===== config.mk =====
export PLATFORM = asap7
export DESIGN_NAME = mem_bus_arbiter
export DESIGN_NICKNAME = d
export VERILOG_FILES = /design/src/rtl/mem_bus_arbiter.sv
export SDC_FILE = /design/constraint.sdc
export NUM_CORES = 1
export LEC_CHECK = 0
export BUFFER_PORTS_ARGS = -buffer_cell BUFx3_ASAP7_75t_R
export CORE_ASPECT_RATIO = 0.7
export CORE_MARGIN = 1.5
export CORE_UTILIZATION = 40
export CORNER = WC
export CTS_CLUSTER_SIZE = 40
export DETAILED_ROUTE_END_ITERATION = 16
export GPL_TIMING_DRIVEN = 0
export PLACE_DENSITY = 0.78
export SYNTH_ARGS = -nofsm -noshare
export SYNTH_HDL_FRONTEND = slang
export SYNTH_SLANG_ARGS = --single-unit

===== constraint.sdc =====
# times in ps, capacitances in fF
create_clock -name clk -period 428 [get_ports clk]
set_input_delay 21.4 -clock clk [delete_from_list [all_inputs] [get_ports clk]]
set_output_delay 21.4 -clock clk [all_outputs]
set_load 0.5 [all_outputs]

===== src/rtl/mem_bus_arbiter.sv =====
// Two-port arbiter for the 8-bit memory bus: the core (port 0) and a DMA/debug engine (port 1).
// The grant parks on the last owner, alternates after completed accesses, and honours bounded locks.
module mem_bus_arbiter #(
  parameter logic [15:0] SLOW_BASE = 16'hF000,
  parameter int unsigned SLOW_WS   = 2,
  parameter int unsigned LOCK_MAX  = 8
) (
  input  logic        clk,
  input  logic        rst,
  input  logic        m0_req,
  input  logic        m0_wr,
  input  logic        m0_lock,
  input  logic [15:0] m0_addr,
  input  logic [7:0]  m0_outdata,
  output logic [7:0]  m0_indata,
  output logic        m0_wait,
  input  logic        m1_req,
  input  logic        m1_wr,
  input  logic        m1_lock,
  input  logic [15:0] m1_addr,
  input  logic [7:0]  m1_outdata,
  output logic [7:0]  m1_indata,
  output logic        m1_wait,
  output logic        mem_req,
  output logic        mem_wr,
  output logic [15:0] mem_addr,
  output logic [7:0]  mem_outdata,
  input  logic [7:0]  mem_indata,
  input  logic        mem_wait,
  output logic        owner
);

  typedef enum logic {OWN0 = 1'b0, OWN1 = 1'b1} state_t;

  localparam logic [3:0] WS_TGT   = 4'(SLOW_WS);
  localparam logic [7:0] LOCK_TGT = 8'(LOCK_MAX);
  localparam logic       SLOW_EN  = (SLOW_WS != 0);

  state_t      state;
  state_t      state_nx;
  logic [3:0]  ws_cnt;
  logic [3:0]  ws_nx;
  logic [7:0]  lock_cnt;
  logic [7:0]  lock_nx;

  logic        sel_req;
  logic        sel_wr;
  logic        sel_lock;
  logic [15:0] sel_addr;
  logic [7:0]  sel_outdata;
  logic        oth_req;
  logic        slow;
  logic        sel_wait;
  logic        done;
  logic        handover;

  // Owner-side view of the bus.
  always_comb begin
    sel_req     = m0_req;
    sel_wr      = m0_wr;
    sel_lock    = m0_lock;
    sel_addr    = m0_addr;
    sel_outdata = m0_outdata;
    oth_req     = m1_req;
    if (state == OWN1) begin
      sel_req     = m1_req;
      sel_wr      = m1_wr;
      sel_lock    = m1_lock;
      sel_addr    = m1_addr;
      sel_outdata = m1_outdata;
      oth_req     = m0_req;
    end
  end

  // Handshake: a requester holds req (and its addr/wr/data) while its wait is 1;
  // the access completes on the rising edge where req=1 and wait=0.
  always_comb begin
    slow     = sel_req & (sel_addr >= SLOW_BASE) & SLOW_EN;
    sel_wait = mem_wait | (slow & (ws_cnt != WS_TGT));
    done     = sel_req & ~sel_wait;
  end

  // Outputs are forced to their idle values while reset is held.
  always_comb begin
    mem_req     = 1'b0;
    mem_wr      = 1'b0;
    mem_addr    = 16'h0000;
    mem_outdata = 8'h00;
    m0_indata   = 8'h00;
    m1_indata   = 8'h00;
    m0_wait     = 1'b1;
    m1_wait     = 1'b1;
    if (!rst) begin
      mem_req     = sel_req;
      mem_wr      = sel_wr & sel_req;
      mem_addr    = sel_addr;
      mem_outdata = sel_outdata;
      if (state == OWN1) begin
        m1_indata = mem_indata;
        m1_wait   = sel_wait;
      end else begin
        m0_indata = mem_indata;
        m0_wait   = sel_wait;
      end
    end
  end

  assign owner = state;

  // Grant decision, lock budget and wait-state counter.
  always_comb begin
    handover = 1'b0;
    state_nx = state;
    lock_nx  = lock_cnt;
    ws_nx    = ws_cnt;

    if (!sel_req && oth_req) begin
      handover = 1'b1;
    end else if (done && oth_req) begin
      if (!sel_lock || (lock_cnt + 8'd1 >= LOCK_TGT)) begin
        handover = 1'b1;
      end else begin
        lock_nx = lock_cnt + 8'd1;
      end
    end

    if (handover) begin
      state_nx = (state == OWN0) ? OWN1 : OWN0;
    end

    if (handover || !oth_req) begin
      lock_nx = 8'd0;
    end

    // An abandoned access (req dropped) restarts its wait-state count too.
    if (handover || done || !sel_req) begin
      ws_nx = 4'd0;
    end else if (slow && (ws_cnt != WS_TGT)) begin
      ws_nx = ws_cnt + 4'd1;
    end
  end

  always_ff @(posedge clk or posedge rst) begin
    if (rst) begin
      state    <= OWN0;
      ws_cnt   <= 4'd0;
      lock_cnt <= 8'd0;
    end else begin
      state    <= state_nx;
      ws_cnt   <= ws_nx;
      lock_cnt <= lock_nx;
    end
  end

endmodule


# == Yosys cells after proc, flatten, opt, wreduce, memory -nomap -nowiden ==
# Index checks and enable logic that the tools add are counted.
# classes
add_sub_neg,2
order_cmp,2
n_eq_ne,3
n_mux,28
n_bitwise,6
n_reduce_logical,13
# ops
operator,n
8-bit two-way mux,10
16-bit two-way mux,2
16-bit greater-or-equal comparator (second input constant),1
1-bit two-way mux,14
8-bit by 1-bit adder with 8-bit output (second input constant),1
8-bit by 4-bit greater-or-equal comparator with 1-bit output (second input constant),1
4-bit two-way mux,2
4-bit by 1-bit adder with 4-bit output (second input constant),1
1-bit AND,4
1-bit logical OR,4
2-bit by 1-bit != test with 1-bit output (second input constant),2
4-bit by 2-bit != test with 1-bit output (second input constant),1
2-bit nonzero test,2
1-bit logical AND,3
1-bit logical NOT,3
3-bit AND reduction,1
1-bit inverter,1
1-bit OR,1
# word_totals
regBits,13
inputBits,65
output_inout_bits,45
elab_cells,57

# == Depth between registers and ports, before layout ==
# Gate-level depths: netlist (run 1).
# depth
ltp_word,13
mapped_depth,8

# == Worst setup path after synthesis (run 1) ==
# Ideal clock, no wire load.
# synth_timing
path_kind,register to register
startpoint,reg state (netlist: owner)
endpoint,reg state (netlist: owner)
setup_time_ps,10.6
t_arrival_ps,417.7
path_slack_ps,-0.3
stages_incl_launch_ff,9
path_buffers,3
cell_sequence,DFFASRHQNx1 > BUFx6f > AND2x4 > AO21x1 > AND4x2 > BUFx6f > OR5x1 > OA211x2 > BUFx6f
# synth_via
elab_chain_cells,10
elab_cells_between_ends,19
# synth_rtl
element,line,rtl
from (decl),39,state_t state;
from (signal assigned),149,state <= state_nx;
16-bit two-way mux,65,if (state == OWN1) begin
16-bit greater-or-equal comparator,78,slow = sel_req & (sel_addr >= SLOW_BASE) & SLOW_EN;
1-bit AND,78,
1-bit AND,79,sel_wait = mem_wait | (slow & (ws_cnt != WS_TGT));
1-bit OR,79,
1-bit inverter,80,done = sel_req & ~sel_wait;
1-bit AND,80,
1-bit logical AND,119,end else if (done && oth_req) begin
1-bit two-way mux,119,
1-bit two-way mux,117,if (!sel_req && oth_req) begin
# Several ways; a longest one is shown, not always the timed one.
# A chain may end at the register's enable or synchronous reset.

# == Worst setup path in the final report (run 1) ==
# Same ends and word-level chain as after synthesis.

==> results.json, run 1 <==
{
  "start_util_pct": 41.2,
  "post-route-min-period_ps": 439,
  "htreeDepth": 1,
  "postCtsHoldBufs": 0,
  "vias_per_cell": 6.13,
  "wl_per_cell_um": 1.83,
  "clk_pin_slew_ps": 37,
  "n_antenna_cell": 0,
  "place_hpwl_um": 576,
  "worstPathRequired_ps": 491,
  "die_area_um2": 107,
  "final_util_pct": 66.1,
  "grt_max_degree": 23,
  "die_y_um": 9.10,
  "period_share_pct": 103,
  "drive_gt1_share_pct": 64.7,
  "fin_nets": 389,
  "synth_area_leaders": "AND2x2, DFFASRHQNx1, AO21x1",
  "cts_made_buffers": 3,
  "finClkSkew_ps": 5.58,
  "finalSetupViolCount": 3,
  "grt.overflow.total": 0,
  "finalHoldViolations": 0,
  "clk_path_buf_depth": 2,
  "status": "complete, but fails checks",
  "power.total_uw": 110,
  "rows": 22,
  "drt_first_pass_iters": 3,
  "layoutNonFillerInstCount": 367,
  "p_per_area_nw_per_um2": 3230,
  "design_area_um2": 34.1,
  "ys_warn_count": 1,
  "synth_cell_types": 28,
  "core_um2": 51.6,
  "syn_area_um2": 21.3,
  "violations": "negative setup slack",
  "cts_tree": "done",
  "hp-class": "input pin to flip-flop",
  "p_leak_nw": 485,
  "relSlewSlack_pct": 58.5,
  "syn_to_final_growth_pct": 60.5,
  "crit_type": "flip-flop to flip-flop",
  "drt_iter0_markers": 75,
  "postPlaceCellArea_um2": 32.5,
  "routed_wl_um": 670,
  "maxCapViolCount": 0,
  "die_w_um": 11.7,
  "rsz0062_at_grt": "yes",
  "synth-async-reset-ratio_pct": 100,
  "antenna_left": 0,
  "cp.arrival_ps": 502,
  "tightest_slew_ps": 133,
  "yosysTopAreaCell": "AND2x2",
  "via_count": 2249,
  "postSynthCellCount": 192,
  "critPathLaunchType": "flip-flop",
  "avgSynthCellArea_um2": 0.111,
  "path_max_fanout": 8,
  "grt_pass1_vias": 2079,
  "cts_root_buf": "BUFx2",
  "report.final.slew_viol_count": 0,
  "synthFlopType": "DFFASRHQNx1",
  "portBuffers": 108,
  "cts.sink_count": 13,
  "synth-seq-area-share_pct": 23.2,
  "setup_tns_ps": -16.7,
  "drc": 0,
  "grt.total_usage_pct": 7.59,
  "worst_setup_path_end_kind": "flip-flop",
  "synth_top_area_share_pct": 25.9,
  "pre_cts_ws_ps": -13.6,
  "setup_ws_ps": -11.0,
  "whs_ps": 16.9,
  "ys_ff_latch": 13,
  "grt_pass1_wl_um": 1030,
  "max_freq_ghz": 2.28,
  "io_pins": 110,
  "ir_drop_mv": 1.74,
  "clock_latency_ps": 61,
  "place.gp.congestion": 0.523,
  "place_inst": 356
}
where the power goes:
part / switching [mW] / internal (mW)
Clock: 0.00884 / 0.00736
Combinational: 0.0277 / 0.0490
Sequential: 0.000541 / 0.0166
Total: 0.0371 / 0.0729
worst paths after layout:
kind                             startpoint     endpoint  slack, ps  cells past startpoint
worst max register to register        owner        owner        -11                      8
worst min register to register  lock_cnt[5]  lock_cnt[5]         87                      1
worst max-delay path                  owner        owner        -11                      8
min in group asynchronous               rst  lock_cnt[2]         49                      3
max in group asynchronous               rst  lock_cnt[0]        328                      3
worst min-delay path               mem_wait  lock_cnt[0]         17                      3
critical path, stage by stage, from the launching register on:
cell and delay (ps):
DFFASRHQNx1 108, BUFx6f 42, BUFx6f 33, AND2x2 34
AO21x1 34, OA21x2 31, OR5x1 72, OA211x2 58
BUFx6f 27
cell usage in the layout, fill, tap and decap left out, types with 2 or more instances in the layout:
cell         netlist  final
BUFx3              0    112
AND2x2            63     63
AO21x1            30     30
AND3x1            14     14
DFFASRHQNx1       13     13
TIEHIx1            1     13
BUFx2             11     12
INVx1             12     12
BUFx6f             3      7
OR4x1              5      5
NOR2x1             6      5
AND4x1             3      3
OR3x1              3      3
OA21x2             3      3
OA211x2            3      3
AO32x1             2      2
OAI21x1            2      2
AOI22x1            2      2
NAND2x1            2      2
AND5x1             2      2
NOR3x1             2      2
OR5x1              2      2
OA31x2             2      2
BUFx12f            0      2
layer usage:
metal	vias up	routed length [um]	GRT usage (%)	share of wire, %
M1	903	-	-	-
M4	64	95	4.38	14
M6	0	0	0	0
M2	1107	251	16.7	37
M5	0	50	3.11	7.5
M3	175	274	13.2	41
M7	-	0	0	0
final cells by class:
class                      count  area [um^2]
inverter                      13        0.627
sequential                    13         4.93
multi-input combinational    151         14.5
clock buffer                   4        0.292
timing repair buffer         116         10.3
tie                           13        0.569
buffer                        13         1.65
tap                           44         1.28
fill                         328         17.5
state kept, by name (all words and copies together) (netlist names):
signal and flops:
owner 1, ws_cnt 4, lock_cnt 8
Yosys cell counts (all sizes together) (2+ instances only):
cell	count
AOI22	2
NAND2	2
AND5	2
OR5	2
AO21	30
INV	13
AND3	14
OR4	5
OR3	3
OA31	2
NOR2	6
BUF	14
DFFASRHQN	13
AND4	4
AO32	2
AND2	64
OA211	3
OA21	3
OAI21	2
NOR3	2
kinds of logic after synthesis:
| logic type | synth area share (%) |
|---|---|
| other cells | 0.206 |
| simple gates | 45.0 |
| buf+inv | 8.64 |
| flops | 23.2 |
| compound gates | 22.3 |
| xor+xnor | 0.754 |
timing repair:
| item | in CTS | in global routing |
|---|---|---|
| resized for setup | 13 | 9 |
| pin swaps | 6 | 5 |
| setup endpoints to repair | 23 | 32 |
| gates cloned | 0 | 0 |
| setup buffers | 8 | 0 |
No activity file was read; power rests on OpenSTA's default activity.
==> inputs of run 2 (changes only) <==
Settings changed: CORE_ASPECT_RATIO 0.7 to default.
==> results.json, run 2 (synthesized netlist as in run 1, its figures left out) <==
{
  "critPathLaunchType": "flip-flop",
  "portBuffers": 108,
  "p_int_uw": 70.4,
  "p_per_area_nw_per_um2": 3160,
  "final_cell_mix": "BUFx3, AND2x2, AO21x1",
  "antenna_left": 0,
  "busiest_layer": "M2",
  "post-route-min-period_ps": 440,
  "swShare_pct": 34.1,
  "die_area_um2": 106,
  "hp-class": "input pin to flip-flop",
  "cts.sink_count": 13,
  "largest_reg_flops": 8,
  "drt_first_pass_iters": 4,
  "grt_pass1_wl_um": 1080,
  "rsz0062_at_grt": "yes",
  "cp.arrival_ps": 503,
  "finClkSkew_ps": 4.10,
  "grt.total_usage_pct": 7.76,
  "p_leak_nw": 471,
  "wl_m3_um": 283,
  "pre_cts_ws_ps": -17.9,
  "vias_per_cell": 6.02,
  "maxCapViolCount": 0,
  "relSlewSlack_pct": 59.9,
  "status": "complete, but fails checks",
  "finalHoldViolations": 0,
  "pwr-share-clk_pct": 15.1,
  "use_m3_pct": 13.2,
  "multi_input_area_um2": 14.5,
  "tightest_slew_ps": 128,
  "cts_made_buffers": 3,
  "cts_root_buf": "BUFx2",
  "drive_gt1_share_pct": 65.1,
  "worst_setup_path_end_kind": "flip-flop",
  "grtUsagem2_pct": 17.3,
  "m4WireLength_um": 77,
  "n_antenna_cell": 0,
  "clock_latency_ps": 61,
  "top_register": "lock_cnt",
  "rows": 26,
  "period_share_pct": 103,
  "core_um2": 50.8,
  "register_area_um2": 4.93,
  "report.final.slew_viol_count": 0,
  "m4_usage_pct": 3.24,
  "wl_per_cell_um": 1.88,
  "layout_commonest_cell": "BUFx3",
  "io_pins": 110,
  "wl_m2_um": 284,
  "whs_ps": 12.7,
  "drc": 0,
  "fillCellCount": 297,
  "violations": "negative setup slack",
  "design_area_um2": 34.0,
  "die_w_um": 10.3,
  "crit_type": "flip-flop to flip-flop",
  "grt_max_degree": 23,
  "routed_wl_um": 705,
  "comb_power_share_pct": 68.9,
  "fin_nets": 390,
  "place_hpwl_um": 589,
  "clk_pin_slew_ps": 36,
  "worstPathRequired_ps": 491,
  "ir_drop_mv": 0.823,
  "power.switching_uw": 36.7,
  "finalSetupViolCount": 5,
  "die_y_um": 10.3,
  "seq_power_share_pct": 16.0,
  "grt.overflow.total": 0,
  "via_count": 2265,
  "setup_ws_ps": -12.3,
  "clk_path_buf_depth": 2,
  "drt_iter0_markers": 60,
  "postPlaceCellArea_um2": 32.8,
  "syn_to_final_growth_pct": 59.7,
  "cts_tree": "done",
  "path_max_fanout": 8,
  "place.gp.congestion": 0.510,
  "final_util_pct": 66.9,
  "max_freq_ghz": 2.27,
  "grt_pass1_vias": 2104,
  "htreeDepth": 1,
  "start_util_pct": 41.9
}
run 2: changes by cell type in the layout (fill, tap and decap cells not counted), moves of 2 or more:
cell | previous run | this run
BUFx2 | 12 | 16
BUFx6f | 7 | 4
BUFx4f | 0 | 3
BUFx12f | 2 | 0
run 2: worst max-delay path, cell delays in order (launching register included):
cell and delay [ps]:
DFFASRHQNx1 109, BUFx6f 41, BUFx4f 35, AND2x2 33, AO21x1 33, OA21x2 29, OR5x1 71, OA211x2 60
BUFx6f 27
run 2: repair_timing:
action / in CTS / in global routing
gates resized for setup: 11 / 6
gates cloned: 0 / 0
setup endpoints to repair: 23 / 44
pin swaps: 3 / 3
setup buffers: 7 / 2
hold buffers: 0 / 0
run 2: final timing paths:
check | depth (start not counted) | end | slack, ps | startpoint
setup reg to reg | 8 | owner | -12 | owner
hold reg to reg | 1 | lock_cnt[5] | 93 | lock_cnt[5]
setup / recovery | 8 | owner | -12 | owner
hold / removal | 3 | lock_cnt[0] | 13 | mem_wait
min in group asynchronous | 3 | lock_cnt[2] | 51 | rst
max in group asynchronous | 3 | ws_cnt[1] | 327 | rst
run 2: through the flow:
step | std cells | TNS [ps] | power (mW)
after global placement | 364 | -24.0 | 0.0868
after CTS | 374 | -202 | 0.107
after global routing | 376 | -407 | 0.112
final | 376 | -28.4 | 0.108
after floorplan | 204 | 0 | 0.0591
after detailed placement | 364 | -23.8 | 0.0875
run 2: layout make-up:
| class | count | share of cell area (%) |
|---|---|---|
| multi-input combinational | 151 | 42.8 |
| timing repair buffer | 117 | 29.9 |
| sequential | 13 | 14.5 |
| tap | 52 | 4.46 |
| buffer | 13 | 3.99 |
| inverter | 13 | 1.80 |
| tie | 13 | 1.67 |
| clock buffer | 4 | 0.858 |
run 2: power groups by stage:
stage | sequential, mW | clock, mW | combinational [mW]
floorplan | 0.0176 | 0 | 0.0415
global placement | 0.0177 | 0 | 0.0692
detailed placement | 0.0177 | 0 | 0.0698
CTS | 0.0172 | 0.0165 | 0.0735
global route | 0.0172 | 0.0175 | 0.0775
finish | 0.0172 | 0.0162 | 0.0741
run 2: per-layer routing:
| layer | share of wire [%] | vias to the layer above |
|---|---|---|
| M1 | - | 905 |
| M2 | 40 | 1143 |
| M3 | 40 | 167 |
| M4 | 11 | 50 |
| M5 | 8.5 | 0 |
| M6 | 0 | 0 |
| M7 | 0 | - |
==> inputs of run 3 (changes only) <==
Settings changed: SETUP_SLACK_MARGIN from default to 30.0.
==> results.json, run 3 (synthesized netlist as in run 1, its figures left out) <==
{
  "final_util_pct": 67.7,
  "worstPathRequired_ps": 491,
  "crit_slowest_cell": "DFFASRHQNx1",
  "power.total_uw": 109,
  "rsz0062_at_grt": "yes",
  "die_y_um": 10.3,
  "io_pins": 110,
  "top_register": "lock_cnt",
  "start_util_pct": 41.9,
  "maxCapViolCount": 0,
  "crit_type": "flip-flop to flip-flop",
  "grt.total_usage_pct": 7.81,
  "place.gp.congestion": 0.511,
  "path_cells": "BUFx6f > AND2x4 > AO21x1 > AND4x2 > BUFx6f > BUFx6f > OR5x1 > OA211x2 > BUFx6f",
  "rows": 26,
  "place_hpwl_um": 599,
  "grt_pass1_wl_um": 1090,
  "whs_ps": 13.2,
  "setup_tns_ps": -67.5,
  "p_leak_nw": 485,
  "fin_nets": 393,
  "drive_gt1_share_pct": 65.1,
  "finalHoldViolations": 0,
  "relSlewSlack_pct": 59.4,
  "grt.overflow.total": 0,
  "path_max_fanout": 6,
  "fillCellCount": 308,
  "htreeDepth": 1,
  "hp-start": "mem_wait",
  "drc": 0,
  "drt_iter0_markers": 70,
  "hp-class": "input pin to flip-flop",
  "worst_setup_path_end_kind": "flip-flop",
  "cts.sink_count": 13,
  "n_antenna_cell": 0,
  "crit_start": "owner",
  "clk_path_buf_depth": 2,
  "die_area_um2": 106,
  "vias_per_cell": 6.02,
  "grt_pass1_vias": 2061,
  "antenna_left": 0,
  "syn_to_final_growth_pct": 61.7,
  "core_um2": 50.8,
  "setup_ws_ps": -14.5,
  "cts_root_buf": "BUFx2",
  "wl_m2_um": 277,
  "via_count": 2281,
  "slowest_delay_ps": 108,
  "place_inst": 364,
  "layout_commonest_cell": "BUFx3",
  "cts_made_buffers": 3,
  "post-route-min-period_ps": 442,
  "critPathLaunchType": "flip-flop",
  "layoutNonFillerInstCount": 379,
  "cp.arrival_ps": 505,
  "p_per_area_nw_per_um2": 3180,
  "die_w_um": 10.3,
  "cts_tree": "done",
  "tightest_slew_ps": 130,
  "report.final.slew_viol_count": 0,
  "routed_wl_um": 708,
  "reg2reg_from": "owner",
  "max_freq_ghz": 2.26,
  "wl_per_cell_um": 1.87,
  "postCtsHoldBufs": 0,
  "drt_first_pass_iters": 3,
  "final_cell_mix": "BUFx3, AND2x2, AO21x1",
  "status": "complete, but fails checks",
  "finalSetupViolCount": 11,
  "largest_reg_flops": 8,
  "ir_drop_mv": 0.949,
  "m4WireLength_um": 94,
  "violations": "negative setup slack",
  "grt_max_degree": 23,
  "crit_top_cell": "BUFx6f",
  "clock_latency_ps": 60,
  "wl_m3_um": 298,
  "period_share_pct": 103,
  "portBuffers": 108,
  "clk_pin_slew_ps": 37,
  "finClkSkew_ps": 4.14
}
-- run 3: cell types whose count changed in the layout (fill, tap and decap cells not counted) --
cell,change
AO21x1,+1
BUFx3,-1
BUFx4f,-3
BUFx6f,+5
BUFx2,+2
AO21x2,-1
-- run 3: path summary, 6_finish.rpt --
| path | cells after the start | slack (ps) | endpoint |
|---|---|---|---|
| min in group asynchronous | 3 | 53 | lock_cnt[2] |
| max reg2reg | 9 | -14 | owner |
| max | 9 | -14 | owner |
| min reg2reg | 1 | 87 | lock_cnt[6] |
| min | 3 | 13 | lock_cnt[0] |
| max in group asynchronous | 3 | 324 | lock_cnt[3] |
-- run 3: repair_timing --
item	4_1_cts	5_1_grt
pin swaps	9	5
setup buffers	8	3
resized for setup	17	1
endpoints found under the hold margin	0	0
endpoints found under the setup margin	46	47
-- run 3: metrics by stage --
stage	area [um^2]	setup slack, ps
after global routing	34.4	-21.3
final	34.4	-14.5
after detailed placement	32.8	-9.55
after CTS	34.1	-13.5
after global placement	32.8	-10.8
after floorplan	21.8	8.78
-- run 3: per-layer routing --
metal | share of wire [%] | global-route usage (%) | up-vias
M1 | - | - | 911
M2 | 39 | 18.3 | 1141
M3 | 42 | 13.5 | 183
M4 | 13 | 3.83 | 46
M5 | 5.4 | 2.69 | 0
M6 | 0 | 0 | 0
M7 | 0 | 0 | -
-- run 3: final cells by class --
cell class	count	area [um^2]	share of cell area, %
well taps	52	1.52	4.41
repair buffers	119	10.4	30.1
tie cells	13	0.569	1.65
multi-input cells	151	14.5	42.2
plain buffers	14	1.60	4.66
inverters	13	0.612	1.78
clock buffers	4	0.292	0.848
flip-flops and latches	13	4.93	14.3
-- run 3: worst max-delay path, delay by kind of cell, from the launching register on --
| family | cells | cell delay [ps] |
|---|---|---|
| buffers and inverters | 4 | 123 |
| AND/OR/NAND/NOR | 3 | 115 |
| AO/OA/AOI/OAI | 2 | 97 |
| flip-flops | 1 | 108 |
-- run 3: where the power goes --
group          internal [mW]  switching [mW]  total, mW
combinational         0.0479          0.0275     0.0759
sequential            0.0166        0.000567     0.0172
clock                0.00737         0.00893     0.0163
total                 0.0718          0.0370      0.109
